<file path="src/rtl/cmplxdiv_pkg.sv">
// Shared types for the sequential complex divider.
package cmplxdiv_pkg;

  typedef enum logic [1:0] {
    IDLE = 2'd0,
    LOAD = 2'd1,
    DIV  = 2'd2,
    DONE = 2'd3
  } state_t;

endpackage

</file>
<file path="src/rtl/cmplxdiv_udiv.sv">
// Unsigned restoring divider, one quotient bit per cycle, MSB first; busy for NW cycles after start.
// No backpressure: the caller holds off start while busy and reads quotient once busy drops.
module cmplxdiv_udiv #(
  parameter int NW = 9,
  parameter int DW = 6
) (
  input  logic          clk,
  input  logic          rst,
  input  logic          start,
  input  logic [NW-1:0] dividend,
  input  logic [DW-1:0] divisor,
  output logic          busy,
  output logic [NW-1:0] quotient
);

  localparam int CW = (NW > 1) ? $clog2(NW) : 1;

  logic [DW-1:0] dsr;
  logic [NW-1:0] shr;
  logic [DW-1:0] rem;
  logic [CW-1:0] cnt;
  logic [DW:0]   sh;
  logic          ge;
  logic [DW-1:0] rem_nx;

  // The partial remainder stays below the divisor, so one extra bit holds the shifted trial value.
  always_comb begin
    sh     = {rem, shr[NW-1]};
    ge     = (sh >= {1'b0, dsr});
    rem_nx = ge ? DW'(sh - {1'b0, dsr}) : sh[DW-1:0];
  end

  always_ff @(posedge clk) begin
    if (rst) begin
      dsr      <= '0;
      shr      <= '0;
      rem      <= '0;
      cnt      <= '0;
      busy     <= 1'b0;
      quotient <= '0;
    end else if (start) begin
      dsr      <= divisor;
      shr      <= dividend;
      rem      <= '0;
      cnt      <= CW'(NW - 1);
      busy     <= 1'b1;
      quotient <= '0;
    end else if (busy) begin
      rem      <= rem_nx;
      shr      <= {shr[NW-2:0], 1'b0};
      quotient <= {quotient[NW-2:0], ge};
      if (cnt == '0) begin
        busy <= 1'b0;
      end else begin
        cnt <= cnt - CW'(1);
      end
    end
  end

endmodule

</file>
<file path="src/rtl/cmplxdiv.sv">
// Complex divider (product-format dividend / operand-format divisor); fixed 3*DBW+2 cycle latency.
// in_ready only when idle; result held with out_valid until out_ready, no overlap of ops.
module cmplxdiv
  import cmplxdiv_pkg::*;
#(
  parameter int DBW = 3
) (
  input  logic             clk,
  input  logic             rst,
  input  logic             in_valid,
  output logic             in_ready,
  input  logic [4*DBW-1:0] dvd,
  input  logic [2*DBW-1:0] dvs,
  output logic             out_valid,
  input  logic             out_ready,
  output logic [2*DBW-1:0] quo,
  output logic             ovf,
  output logic             dz
);

  localparam int NW = 3 * DBW;
  localparam int XW = 3 * DBW + 1;
  localparam logic [NW-1:0]  POSLIM = NW'(2 ** (DBW - 1) - 1);
  localparam logic [NW-1:0]  NEGLIM = NW'(2 ** (DBW - 1));
  localparam logic [DBW-1:0] MAXV   = {1'b0, {(DBW - 1){1'b1}}};
  localparam logic [DBW-1:0] MINV   = {1'b1, {(DBW - 1){1'b0}}};

  state_t state, nxt;

  logic [4*DBW-1:0]     dvd_r;
  logic [2*DBW-1:0]     dvs_r;
  logic signed [XW-1:0] dre_x, dim_x, sre_x, sim_x;
  logic signed [XW-1:0] num_re, num_im;
  logic [2*DBW-1:0]     den;
  logic [NW-1:0]        mag_re, mag_im;
  logic [NW-1:0]        q_re, q_im;
  logic                 busy_re, busy_im;
  logic                 neg_re, neg_im, dzero;
  logic                 start, fin;
  logic [DBW:0]         fix_re, fix_im;

  // Returns {clamped, value}: applies the quotient sign to a magnitude and clamps to DBW bits.
  function automatic logic [DBW:0] sat_fix(input logic neg, input logic [NW-1:0] mag);
    logic [DBW-1:0] m;
    m = mag[DBW-1:0];
    if (!neg) sat_fix = (mag > POSLIM) ? {1'b1, MAXV} : {1'b0, m};
    else      sat_fix = (mag > NEGLIM) ? {1'b1, MINV} : {1'b0, {DBW{1'b0}} - m};
  endfunction

  assign dre_x  = XW'($signed(dvd_r[4*DBW-1:2*DBW]));
  assign dim_x  = XW'($signed(dvd_r[2*DBW-1:0]));
  assign sre_x  = XW'($signed(dvs_r[DBW-1:0]));
  assign sim_x  = XW'($signed(dvs_r[2*DBW-1:DBW]));
  assign num_re = dre_x * sre_x + dim_x * sim_x;
  assign num_im = dim_x * sre_x - dre_x * sim_x;
  assign den    = (2 * DBW)'(sre_x * sre_x + sim_x * sim_x);
  assign mag_re = num_re[XW-1] ? NW'(-num_re) : NW'(num_re);
  assign mag_im = num_im[XW-1] ? NW'(-num_im) : NW'(num_im);
  assign start  = (state == LOAD);
  assign fin    = (state == DIV) && !busy_re && !busy_im;
  assign fix_re = sat_fix(neg_re, q_re);
  assign fix_im = sat_fix(neg_im, q_im);

  cmplxdiv_udiv #(.NW(NW), .DW(2 * DBW)) u_div_re (
    .clk      (clk),
    .rst      (rst),
    .start    (start),
    .dividend (mag_re),
    .divisor  (den),
    .busy     (busy_re),
    .quotient (q_re)
  );

  cmplxdiv_udiv #(.NW(NW), .DW(2 * DBW)) u_div_im (
    .clk      (clk),
    .rst      (rst),
    .start    (start),
    .dividend (mag_im),
    .divisor  (den),
    .busy     (busy_im),
    .quotient (q_im)
  );

  always_ff @(posedge clk) begin
    if (rst) state <= IDLE;
    else     state <= nxt;
  end

  always_comb begin
    nxt       = state;
    in_ready  = 1'b0;
    out_valid = 1'b0;
    case (state)
      IDLE: begin
        in_ready = 1'b1;
        if (in_valid) nxt = LOAD;
      end
      LOAD: nxt = DIV;
      DIV:  if (fin) nxt = DONE;
      DONE: begin
        out_valid = 1'b1;
        if (out_ready) nxt = IDLE;
      end
      default: nxt = IDLE;
    endcase
  end

  always_ff @(posedge clk) begin
    if (rst) begin
      dvd_r  <= '0;
      dvs_r  <= '0;
      neg_re <= 1'b0;
      neg_im <= 1'b0;
      dzero  <= 1'b0;
      quo    <= '0;
      ovf    <= 1'b0;
      dz     <= 1'b0;
    end else begin
      if (state == IDLE && in_valid) begin
        dvd_r <= dvd;
        dvs_r <= dvs;
      end
      if (state == LOAD) begin
        neg_re <= num_re[XW-1];
        neg_im <= num_im[XW-1];
        dzero  <= (den == '0);
      end
      // A zero divisor still runs the full iteration so latency never depends on data.
      if (fin) begin
        if (dzero) begin
          quo <= '0;
          ovf <= 1'b0;
          dz  <= 1'b1;
        end else begin
          quo <= {fix_im[DBW-1:0], fix_re[DBW-1:0]};
          ovf <= fix_re[DBW] | fix_im[DBW];
          dz  <= 1'b0;
        end
      end
    end
  end

endmodule

</file>
<file path="config.mk">
export PLATFORM = ihp-sg13g2
export DESIGN_NAME = cmplxdiv
export DESIGN_NICKNAME = d
export VERILOG_FILES = /design/src/rtl/cmplxdiv_pkg.sv /design/src/rtl/cmplxdiv_udiv.sv /design/src/rtl/cmplxdiv.sv
export SDC_FILE = /design/constraint.sdc
export NUM_CORES = 1
export LEC_CHECK = 0
export CAP_MARGIN = 10
export CORE_MARGIN = 25
export CORE_UTILIZATION = 60
export DETAILED_ROUTE_END_ITERATION = 7
export DONT_BUFFER_PORTS = 1
export HOLD_SLACK_MARGIN = 0.12
export PLACE_DENSITY = 0.82
export SLEW_MARGIN = 15
export SYNTH_ARGS = -nofsm -noshare
export SYNTH_HDL_FRONTEND = slang
export SYNTH_SLANG_ARGS = --single-unit
</file>
<file path="constraint.sdc">
create_clock -name clk -period 3.58 [get_ports clk]
set_clock_uncertainty 0.05 [all_clocks]
set_input_delay 0.358 -clock clk [delete_from_list [all_inputs] [get_ports clk]]
set_output_delay 0.358 -clock clk [all_outputs]
set_load 0.02 [all_outputs]
</file>
# --- Word level (Yosys, flattened, before mapping) ---
# Cells that the tools add are included.
classes:
  n_addsub: 11
  reduce_logical: 17
  eq_ne: 8
  n_bitwise: 3
  order_cmp: 6
  mul: 6
  n_mux: 35
ops:
  columns: ["op", "count"]
  rows:
  - ["$mux 9", 6]
  - ["$mux 4", 12]
  - ["$mul 6x3->9", 4]
  - ["$gt 9x2->1 const B", 2]
  - ["$gt 9x3->1 const B", 2]
  - ["$mux 6", 3]
  - ["$neg 9->9", 2]
  - ["$ge 7x6->1", 2]
  - ["$mul 3x3->6", 2]
  - ["$sub 6x6->6", 2]
  - ["$add 9x9->10", 1]
  - ["$mux 1", 10]
  - ["$ne 2x2->1 const B", 5]
  - ["$sub 9x9->10", 1]
  - ["$logic_not 4->1", 2]
  - ["$pmux 2 s4", 1]
  - ["$reduce_and 2->1", 4]
  - ["$sub 4x1->4 const B", 2]
  - ["$add 6x6->6", 1]
  - ["$logic_not 6->1", 1]
  - ["$mux 2", 3]
  - ["$sub 1x3->3 const A", 2]
  - ["$eq 2x2->1 const B", 2]
  - ["$reduce_bool 2->1", 2]
  - ["other kinds (8)", 12]
totals:
  regBits: 95
  elab_cells: 108
  out_inout_bits: 10
  in_bits: 22

# --- Depth between registers and ports, before layout ---
# Gate-level depths: netlist of the first run.
depth:
  ltp_word: 5
  depth_mapped: 21
  depth_no_buf: 16

# --- By module ---
# Synthesis of the first run repeated with hierarchy kept, for this count alone.
hier_totals:
  hier_cells: 1382
  hier_area_um2: 17377.5
modules_own_cells:
  columns: ["mod", "area_per_inst_um2", "cells_per_inst", "seq_area_each_um2", "instances"]
  rows:
  - ["cmplxdiv", 10488.3, 939, 1518.7, 1]
  - ["cmplxdiv_udiv (u_div_im)", 3459.9, 225, 1714.6, 1]
  - ["cmplxdiv_udiv (u_div_re)", 3429.2, 218, 1714.6, 1]

# --- Least setup slack after synthesis of the first run ---
# No wires, ideal clock.
synth_timing:
  path_type: "flip-flop to flip-flop"
  start: "reg dvs_r[3]"
  end: "reg u_div_re.shr[4]"
  setup_time_ns: 0.138
  path_stages_with_launch: 19
  n_path_buf: 4
  period_less_slack_ns: 2.568
  path_slack_ns: 1.012
  arrival_time_ns: 2.380
  required_time_ns: 3.392
  path_cell_list: "dfrbpq_1 buf_8 buf_2 inv_1 nand4_1 nand4_1 xnor2_1 mux2_1 a221oi_1 a21oi_1 or2_1 and4_1 a221oi_1 o21ai_1 buf_2 buf_4 nand2b_1 xnor2_1 a221oi_1"
synth_between:
  elab_chain_len: 5
synth_rtl:
  columns: ["item", "line_no", "rtl"]
  rows:
  - ["start, declared", "cmplxdiv.sv:31", "logic [2*DBW-1:0] dvs_r;"]
  - ["start signal, assigned", "cmplxdiv.sv:121", "dvs_r <= dvs;"]
  - ["$mul 6x3->9 (*)", "cmplxdiv.sv:54", "assign num_re = dre_x * sre_x + dim_x * sim_x;"]
  - ["$add 9x9->10 (*)", "cmplxdiv.sv:54", null]
  - ["$neg 9->9", "cmplxdiv.sv:57", "assign mag_re = num_re[XW-1] ? NW'(-num_re) : NW'(num_re);"]
  - ["$mux 9 (*)", "cmplxdiv.sv:57", null]
  - ["$mux 9 (*)", "cmplxdiv_udiv.sv:41", "end else if (start) begin"]
  - ["end signal, assigned", "cmplxdiv_udiv.sv:43", "shr <= dividend;"]
  - ["end signal, assigned", "cmplxdiv_udiv.sv:50", "shr <= {shr[NW-2:0], 1'b0};"]
  - ["end, declared", "cmplxdiv_udiv.sv:19", "logic [NW-1:0] shr;"]
# Every way passes the cells marked *; elsewhere a longest branch is shown, timed or not.
# A chain may end at the register's enable or synchronous reset.

# --- Worst setup path in the final report of the first run ---
layout_timing:
  start: "reg dvs_r[1]"
  end: "reg u_div_im.shr[7]"
layout_between:
  elab_chain_len: 5
layout_rtl:
  columns: ["item", "line_no", "rtl"]
  rows:
  - ["$mul 6x3->9 (*)", "cmplxdiv.sv:55", "assign num_im = dim_x * sre_x - dre_x * sim_x;"]
  - ["$sub 9x9->10 (*)", "cmplxdiv.sv:55", null]
  - ["$neg 9->9", "cmplxdiv.sv:58", "assign mag_im = num_im[XW-1] ? NW'(-num_im) : NW'(num_im);"]
  - ["$mux 9 (*)", "cmplxdiv.sv:58", null]
  - ["$mux 9 (*)", "cmplxdiv_udiv.sv:41", null]
  - ["end signal, assigned", "cmplxdiv_udiv.sv:43", null]
  - ["end signal, assigned", "cmplxdiv_udiv.sv:50", null]
  - ["end, declared", "cmplxdiv_udiv.sv:19", null]
# Marked as above.

==> out/results.ini, run 1 <==
[sta]
drv_fanout = 1
setup_viol = 0
setup_tns_ns = 0
fmax_mhz = 306.9
max-slew-margin-rel_pct = 84.57
tightest_slew_ns = 0.3870
period_needed_ns = 3.258
final-max-slew-violation-count = 0
timing_hold_violations_final = 0
whs_ns = 0.1565
finalCritPeriodShare_pct = 91.02
final.setup.worst_slack_ns = 0.3216

[floorplanning]
die_h_um = 214.0
n_tap_cell = 0
pin_count = 32
rows = 43
die_area_um2 = 45810
die_x_um = 214.0
start_util_pct = 60.86
core_region_area_um2 = 26530

[synthesis]
synth_xor_area_share_pct = 13.58
synth-simple-area-share_pct = 31.13
synthCells = 1291
ys_types = 36
ys_seq_area_share_pct = 28.83
avgSynthCellArea_um2 = 12.51
ys_warn_count = 1
synth.area.top_cells = dfrbpq_1, xnor2_1, nand2_1, a21oi_1, nor2_1
synth_compound_area_share_pct = 17.55
syn-cell-area_um2 = 16140
synth_area_leader_cell = dfrbpq_1
synth_top_area_share_pct = 28.83
synth-seq-cells = 95
synthMuxAreaShare_pct = 2.697
synth-main-ff-cell = dfrbpq_1
synth_comb_area_leader = simple AND/OR/NAND/NOR gates

[global_routing]
grt_start_max_net_pins = 46
antenna_found_initial = 0
grt_pass1_wl_um = 49510
grt_pass1_vias = 8271
grtUsageTotal_pct = 8.954
grt_overflow_total = 0

[final_layout]
stdcell_count = 1429
antenna_cells = 0
final_layout_size_suffix_gt1_share_pct = 1.819
fillers = 1359
final_nets = 1452
area_growth_pct = 10.43

[clock_network]
clk_latency_ns = 0.31
cts.reportedPaths.clkPinSlew_ns = 0.03
cts_buffer_depth = 2
cts_inserted_buffers = 17
cts_max_level = 4
cts_num_sinks = 95
cts_tree = built
root_buffer = buf_8
cts.repair.resized = 0

[drt]
ant_nets = 0
detail_route.vias_per_cell = 6.113
drt_iter0_drc = 536
vias = 8736
drc = 0
wl_per_cell_um = 21.20
routed_wl_um = 30300
first_pass_iters = 5

[worst_hold_path]
hp-class = in -> reg

[placed_design]
pre_cts_slack_ns = 0.3478
gp_congestion = 0.4745
hpwl_um = 23350
io_buffers = 0
placedCellCount = 1380

[pwr]
power_leakage_nw = 628.2
p_per_area_nw_per_um2 = 200.0
ir_drop_v = 0.006356

[critical_path]
start_kind = register
end_kind = register
timing_worst_setup_path_type = reg -> reg
critical_path_arrival_ns = 3.39
cp_max_fo = 8
required_ns = 3.71

[status]
violations = fanout limit
status = complete, but fails checks

[run]
cap_violations = 0

## layout by cell type (no fill, tap or decap), drive strengths merged, types with 19 or more instances in the layout
cell and instances:
mux2 24, nor2 145, buf 118, inv 37
nand2b 42, a21oi 125, dfrbpq 95, or2 21
a221oi 19, nand3 35, o21ai 100, nor3 34
nand2 191, and2 52, tiehi 95, xnor2 112
xor2 39, nor2b 33, dlygate4sd3 19, a22oi 26
## final timing paths
kind                                        to  slack, ns                          from  depth (start not counted)
hold reg to reg   u_div_im.rem[5]$_SDFFE_PP0P_       0.24  u_div_im.rem[5]$_SDFFE_PP0P_                          2
setup reg to reg  u_div_im.shr[7]$_SDFFE_PP0P_       0.32         dvs_r[1]$_SDFFE_PP0P_                         16
setup / recovery  u_div_im.shr[7]$_SDFFE_PP0P_       0.32         dvs_r[1]$_SDFFE_PP0P_                         16
hold / removal           dvd_r[1]$_SDFFE_PP0P_       0.16                        dvd[1]                          2
## layer usage
layer | wire, um | global-route usage (%) | part of all wire, %
Metal2 | 16200 | 23.65 | 53
Metal3 | 12200 | 13.12 | 40
Metal4 | 1845 | 0.2320 | 6.1
Metal5 | 54 | 0 | 0.18
## where the power goes
group          switching (mW)  internal, mW
combinational           0.575         0.412
clock                   0.326         0.670
sequential             0.0472          1.54
total                   0.948          2.62
## worst max-delay path, cell delays in order, from the launching register on
cell	delay, ns
dfrbpq_1	0.23
nand2_1	0.17
xnor2_1	0.20
xnor2_1	0.34
xnor2_1	0.17
a221oi_1	0.16
o21ai_1	0.20
nand4_1	0.39
a21oi_1	0.13
nand2b_1	0.11
nand4_1	0.12
a221oi_1	0.22
nand2b_1	0.17
buf_1	0.16
o21ai_1	0.10
xnor2_1	0.11
o21ai_1	0.08
## Yosys cell counts (all sizes together) (24+ instances only)
master / number
nor3: 34
inv: 36
o21ai: 100
nor2: 145
mux2: 24
a22oi: 26
nand2: 191
a21oi: 125
and2: 52
xnor2: 112
nand3: 35
buf: 94
nand2b: 42
xor2: 39
nor2b: 33
dfrbpq: 95
## layout make-up
cell class	count	area (um^2)	share of cell area [%]
repair buffers	120	1047	5.872
clock inverters	1	5.443	0.03053
flip-flops and latches	95	4654	26.10
clock buffers	17	749.3	4.203
multi-input cells	1065	10490	58.82
tie cells	95	689.5	3.867
inverters	36	196.0	1.099
## flip-flops by register name, summed over array words and instances, names as in the netlist, 2 cells and up
name	flops
dvd_r	12
u_div_im.quotient	9
u_div_im.shr	9
u_div_re.quotient	9
u_div_re.shr	9
dvs_r	6
quo	6
u_div_im.rem	6
u_div_re.dsr	6
u_div_re.rem	6
u_div_im.cnt	4
u_div_re.cnt	4
state	2
## per-stage QoR
| step | util [%] | total power [mW] | area (um^2) |
|---|---|---|---|
| global route | 67.21 | 3.742 | 17830 |
| detailed placement | 62.87 | 2.544 | 16680 |
| floorplan | - | 2.414 | 16830 |
| CTS | 66.70 | 3.565 | 17690 |
| global placement | 62.87 | 2.514 | 16680 |
| finish | 67.21 | 3.566 | 17830 |
## logic make-up after synthesis
group / Yosys count
and+or+nand+nor: 602
AOI/OAI and AO/OA: 288
xor gates and xnor gates: 151
buffers and inverters: 130
DFF: 95
muxes: 24
other: 1
## repair_timing
action / CTS / global route
hold buffers: 16 / 3
hold endpoints to repair: 45 / 3
setup endpoints to repair: 0 / 1
setup buffers: 0 / 4
Note: power is estimated with default switching activity, not from simulation.
==> run 2: changes to the inputs <==
--- a/config.mk
+++ b/config.mk
@@ -6,12 +6,14 @@
 export NUM_CORES = 1
 export LEC_CHECK = 0
 export CAP_MARGIN = 10
+export CELL_PAD_IN_SITES_DETAIL_PLACEMENT = 1
+export CELL_PAD_IN_SITES_GLOBAL_PLACEMENT = 2
 export CORE_MARGIN = 25
-export CORE_UTILIZATION = 60
+export CORE_UTILIZATION = 41
 export DETAILED_ROUTE_END_ITERATION = 7
 export DONT_BUFFER_PORTS = 1
 export HOLD_SLACK_MARGIN = 0.12
-export PLACE_DENSITY = 0.82
+export PLACE_DENSITY = 0.88
 export SLEW_MARGIN = 15
 export SYNTH_ARGS = -nofsm -noshare
 export SYNTH_HDL_FRONTEND = slang
==> run 2 against run 1 <==
The run still ends with fanout limit unresolved; sequential power barely moved; sequential share of layout area fell by 0.056 points; first-iteration DRC count fell by 22%; largest power group unchanged.
==> out/results.ini, run 2 (synthesis results as in run 1) <==
[status]
status = complete, but fails checks
violations = fanout limit

[critical_path]
end_kind = register
crit_end = u_div_im.shr[1]$_SDFFE_PP0P_
required_ns = 3.71
r2r-end = u_div_im.shr[1]$_SDFFE_PP0P_
cp_cell_sequence = buf_2 -> buf_1 -> nand2_1 -> xor2_1 -> buf_1 -> mux2_1 -> nand4_1 -> and2_1 -> o21ai_1 -> a21oi_1 -> nor3_1 -> nand2_1 -> o21ai_1 -> a221oi_1 -> nand2b_1 -> buf_1 -> a22oi_1 -> nand2_2 -> or4_1 -> nand3_1
path_buf_inv = 4
cp_num_cells = 20
critPathLaunch = dvs_r[3]$_SDFFE_PP0P_
cp_max_fo = 8
timing_worst_setup_path_type = reg -> reg
critPathTopFamily = simple AND/OR/NAND/NOR gates
reg2reg_setup_slack_ns = 0.35
worst_path_largest_cell_delay_ns = 0.33
r2r_start = dvs_r[3]$_SDFFE_PP0P_
cp_slowest_cell = nor3_1
critical_path_arrival_ns = 3.37
critPathMostFrequentCell = buf_1
start_kind = register
reg2regPathDepth = 20

[placed_design]
placedCellCount = 1376
gp_congestion = 0.4782
placed_area_um2 = 16660
pre_cts_slack_ns = 0.3424
io_buffers = 0
hpwl_um = 27620

[clock_network]
cts.reportedPaths.clkPinSlew_ns = 0.03
cts_max_level = 4
cts_buffer_depth = 2
cts_num_sinks = 95
cts_inserted_buffers = 17
clk_latency_ns = 0.31
cts_tree = built
root_buffer = buf_8

[sta]
setup_viol = 0
rsz0062_at_grt = no
timing_hold_violations_final = 0
fmax_mhz = 309.2
final.setup.worst_slack_ns = 0.3456
whs_ns = 0.1407
setup_tns_ns = 0
max-slew-margin-rel_pct = 84.55
drv_fanout = 1
tightest_slew_ns = 0.3873
period_needed_ns = 3.234
final-max-slew-violation-count = 0
finalCritPeriodShare_pct = 90.35

[worst_hold_path]
hp-class = in -> reg

[pwr]
power_mw = 3.614
p_per_area_nw_per_um2 = 202.3
ir_drop_v = 0.006865
power_leakage_nw = 1246

[floorplanning]
core_region_area_um2 = 38870
n_tap_cell = 0
die_area_um2 = 61720
die_h_um = 248.4
start_util_pct = 41.53
rows = 52
pin_count = 32
die_x_um = 248.4

[final_layout]
fin_area_um2 = 17870
final_layout_size_suffix_gt1_share_pct = 2.384
fillers = 2880
area_growth_pct = 10.67
largest_register_ffs = 12
antenna_cells = 0
largest_register = dvd_r
utilization_pct = 45.96
stdcell_count = 1426
final_nets = 1449
final_common_cell = nand2_1
final_cell_mix = nand2_1, nor2_1, a21oi_1

[run]
cap_violations = 0

[global_routing]
grt_overflow_total = 0
grt_pass1_wl_um = 57380
grt_start_max_net_pins = 17
antenna_found_initial = 0
grtUsageTotal_pct = 7.775
grt_pass1_vias = 8834

[drt]
wl_per_cell_um = 25.55
first_pass_iters = 4
drc = 0
ant_nets = 0
detail_route.vias_per_cell = 5.996
routed_wl_um = 36430
drt_iter0_drc = 418
vias = 8550

==> run 2: cell type report <==
| cell class | instances | area [um^2] | share of cell area, % |
|---|---|---|---|
| Clock inverter | 1 | 5.443 | 0.03047 |
| Multi-Input combinational cell | 1065 | 10490 | 58.70 |
| Timing Repair Buffer | 117 | 1085 | 6.073 |
| Sequential cell | 95 | 4654 | 26.05 |
| Inverter | 36 | 196.0 | 1.097 |
| Tie cell | 95 | 689.5 | 3.859 |
| Clock buffer | 17 | 749.3 | 4.194 |
==> run 2: worst min path at each step <==
stage	startpoint	to	slack, ns	cells after the start
6_report	dvd[10]	dvd_r[10]$_SDFFE_PP0P_	0.14	2
5_1_grt	dvd[10]	dvd_r[10]$_SDFFE_PP0P_	0.14	2
4_1_cts	dvd[10]	dvd_r[10]$_SDFFE_PP0P_	0.12	2
3_5_place_dp	u_div_im.rem[5]$_SDFFE_PP0P_	u_div_im.rem[5]$_SDFFE_PP0P_	0.24	2
3_3_place_gp	u_div_im.rem[5]$_SDFFE_PP0P_	u_div_im.rem[5]$_SDFFE_PP0P_	0.24	2
2_1_floorplan	u_div_im.rem[5]$_SDFFE_PP0P_	u_div_im.rem[5]$_SDFFE_PP0P_	0.22	2
==> run 2: timing repair <==
| action | CTS | global route |
|---|---|---|
| setup endpoints to repair | 0 | 1 |
| hold endpoints to repair | 26 | 0 |
| setup buffers | 0 | 5 |
| hold buffers | 24 | 0 |
| gates resized for setup | 0 | 0 |
==> run 2: report_power, final <==
group / total [mW] / switching [mW] / internal [mW]
Combinational: 1.01 / 0.594 / 0.418
Sequential: 1.59 / 0.0506 / 1.54
Clock: 1.02 / 0.345 / 0.670
Total: 3.61 / 0.990 / 2.62
==> run 2: per-layer routing <==
layer	wire length [um]	vias up	GRT usage [%]
Metal5	0	-	0
Metal4	846	0	0.007013
Metal3	15720	124	12.39
Metal2	19860	3858	19.42
Metal1	-	4568	-
==> run 2: worst register-to-register path: cells and delay by family, from the launching register on <==
family | cells | stage delay, ns
simple gates | 9 | 1.42
flops | 1 | 0.25
mux | 1 | 0.10
compound gates | 5 | 0.50
xor+xnor | 1 | 0.20
buf+inv | 4 | 0.62
==> run 3: changes to the inputs <==
--- a/config.mk
+++ b/config.mk
@@ -13,7 +13,7 @@
 export DETAILED_ROUTE_END_ITERATION = 7
 export DONT_BUFFER_PORTS = 1
 export HOLD_SLACK_MARGIN = 0.12
-export PLACE_DENSITY = 0.88
+export PLACE_DENSITY_LB_ADDON = 0.1
 export SLEW_MARGIN = 15
 export SYNTH_ARGS = -nofsm -noshare
 export SYNTH_HDL_FRONTEND = slang
==> run 3 against run 2 <==
The flow still finishes with violations (fanout limit); register-to-register slack improved by 0.08 ns; sequential power hardly changed; first-iteration DRC count grew 0.24%; worst hold slack better by 0.0094 ns; setup slack improved by 0.084 ns; via count down 0.35%; die area unchanged; wire length decreased by 1.3%; power down 0.60%; fmax up 2.7%; clock-buffer cell count stayed put; non-clock buffer count decreased by 4; highest routed layer unchanged.
==> out/results.ini, run 3 (synthesis results as in run 1) <==
[status]
status = complete, but fails checks
violations = fanout limit

[global_routing]
grt.busiest_layer = Metal2
gr-usage-metal4_pct = 0.09116
metal2_usage_pct = 21.00
grt_overflow_total = 0
grt_pass1_vias = 8802
grt_start_max_net_pins = 36
grt_pass1_wl_um = 57700
antenna_found_initial = 0
use_metal3_pct = 11.16
grtUsageTotal_pct = 7.796

[drt]
first_pass_iters = 5
wl_per_cell_um = 25.28
drc = 0
routed_wl_um = 35950
vias = 8520
drt_iter0_drc = 419
ant_nets = 0
detail_route.vias_per_cell = 5.992

[final_layout]
area_growth_pct = 10.16
final_nets = 1445
final_common_cell = nand2_1
fillers = 2874
antenna_cells = 0
final_layout_size_suffix_gt1_share_pct = 2.039
utilization_pct = 45.75
largest_register = dvd_r
largest_register_ffs = 12
final_cell_mix = nand2_1, nor2_1, a21oi_1

[clock_network]
cts.reportedPaths.clkPinSlew_ns = 0.03
cts_num_sinks = 95
cts_tree = built
root_buffer = buf_8
cts_buffer_depth = 2
cts_inserted_buffers = 17
clk_latency_ns = 0.31
cts_max_level = 4

[critical_path]
path_buf_inv = 2
required_ns = 3.69
timing_worst_setup_path_type = reg -> reg
reg2regPathDepth = 17
cp_max_fo = 8
r2r_start = dvs_r[1]$_SDFFE_PP0P_
critPathTopFamily = compound AO/OA/AOI/OAI gates
worst_path_largest_cell_delay_ns = 0.33
reg2reg_setup_slack_ns = 0.43
r2r-end = u_div_re.shr[3]$_SDFFE_PP0P_
cp_slowest_cell = o21ai_1
critical_path_arrival_ns = 3.26
end_kind = register
cp_cell_sequence = buf_1 -> nand2_1 -> xor2_1 -> nand3_1 -> o21ai_1 -> xnor2_1 -> a21oi_1 -> a21oi_1 -> a221oi_1 -> a221oi_1 -> a221oi_1 -> o21ai_1 -> buf_2 -> nor3_1 -> or3_1 -> xnor2_1 -> o21ai_1
start_kind = register

[sta]
rsz0062_at_grt = no
period_needed_ns = 3.150
setup_viol = 0
finalCritPeriodShare_pct = 87.99
setup_tns_ns = 0
tightest_slew_ns = 0.4062
max-slew-margin-rel_pct = 83.80
timing_hold_violations_final = 0
drv_fanout = 1
fmax_mhz = 317.5
final-max-slew-violation-count = 0

[placed_design]
gp_congestion = 0.4734
io_buffers = 0
hpwl_um = 28360

[worst_hold_path]
min_to = dvd_r[7]$_SDFFE_PP0P_
hp-start = dvd[7]
hold_depth = 2
hp-class = in -> reg

[floorplanning]
pin_count = 32
die_h_um = 248.4
die_x_um = 248.4
die_area_um2 = 61720
core_region_area_um2 = 38870
n_tap_cell = 0
start_util_pct = 41.53
rows = 52

[pwr]
power_leakage_nw = 1257
p_sw_mw = 0.9740
internal-power_mw = 2.617
seqPwrFrac_pct = 44.1
ir_drop_v = 0.009492
swShare_pct = 27.12
pwr-share-clk_pct = 28.0
p_per_area_nw_per_um2 = 202.0
power_frac_comb_pct = 28.0

[run]
cap_violations = 0

-- run 3: changes by cell type in the layout (fill, tap and decap cells not counted), sizes merged --
cell,change
dlygate4sd3,-6
buf,+2
-- run 3: layout make-up --
type,count,area [um^2],area share (%)
clock buffers,17,749.3,4.213
clock inverters,1,5.443,0.03061
inverters,36,196.0,1.102
multi-input cells,1065,10490,59.01
flip-flops and latches,95,4654,26.17
tie cells,95,689.5,3.877
repair buffers,113,996.1,5.601
-- run 3: power by group through the flow --
| stage | sequential, mW | clock, mW | combinational [mW] |
|---|---|---|---|
| 2_1_floorplan | 1.57 | 0 | 0.844 |
| 3_3_place_gp | 1.59 | 0 | 0.972 |
| 3_5_place_dp | 1.60 | 0 | 0.988 |
| 4_1_cts | 1.58 | 1.03 | 1.01 |
| 5_1_grt | 1.59 | 1.08 | 1.14 |
| 6_report | 1.58 | 1.00 | 1.00 |
-- run 3: what timing repair did --
action / 4_1_cts / 5_1_grt
hold buffers: 17 / 1
hold endpoints to repair: 40 / 1
gates resized for setup: 0 / 1
endpoints found under the setup margin: 0 / 6
setup buffers: 0 / 2
-- run 3: routing by layer --
| metal | up-vias | routed length (um) |
|---|---|---|
| Metal3 | 112 | 14090 |
| Metal5 | - | 0 |
| Metal2 | 3851 | 21080 |
| Metal4 | 0 | 782 |
| Metal1 | 4557 | - |
-- run 3: worst max-delay path by stage --
stage,to,start,cells past startpoint,slack [ns]
after detailed placement,u_div_im.shr[7]$_SDFFE_PP0P_,dvs_r[1]$_SDFFE_PP0P_,16,0.29
after CTS,u_div_im.shr[7]$_SDFFE_PP0P_,dvs_r[1]$_SDFFE_PP0P_,16,0.25
after global routing,u_div_im.shr[7]$_SDFFE_PP0P_,dvs_r[2]$_SDFFE_PP0P_,17,0.03
after floorplan,u_div_re.shr[4]$_SDFFE_PP0P_,dvs_r[3]$_SDFFE_PP0P_,18,1.01
after global placement,u_div_im.shr[7]$_SDFFE_PP0P_,dvs_r[1]$_SDFFE_PP0P_,16,0.35
final,u_div_re.shr[3]$_SDFFE_PP0P_,dvs_r[1]$_SDFFE_PP0P_,17,0.43
-- run 3: worst reg2reg max path, stage by stage (launching register included) --
cell      delay (ns)
dfrbpq_1        0.25
buf_1           0.21
nand2_1         0.16
xor2_1          0.26
nand3_1         0.16
o21ai_1         0.07
xnor2_1         0.24
a21oi_1         0.15
a21oi_1         0.12
a221oi_1        0.09
a221oi_1        0.19
a221oi_1        0.17
o21ai_1         0.33
buf_2           0.20
nor3_1          0.05
or3_1           0.16
xnor2_1         0.09
o21ai_1         0.08
-- run 3: per-stage QoR --
stage | setup slack [ns] | hold slack, ns | cells | total power, mW | instance area, um^2
after floorplan | 1.012 | 0.2220 | 1385 | 2.414 | 16830
after global placement | 0.3462 | 0.2351 | 1378 | 2.567 | 16670
after detailed placement | 0.2877 | 0.2387 | 1378 | 2.584 | 16670
after CTS | 0.2496 | 0.1289 | 1413 | 3.627 | 17700
after global routing | 0.02576 | 0.1347 | 1422 | 3.809 | 17780
final | 0.4300 | 0.1501 | 1422 | 3.592 | 17780
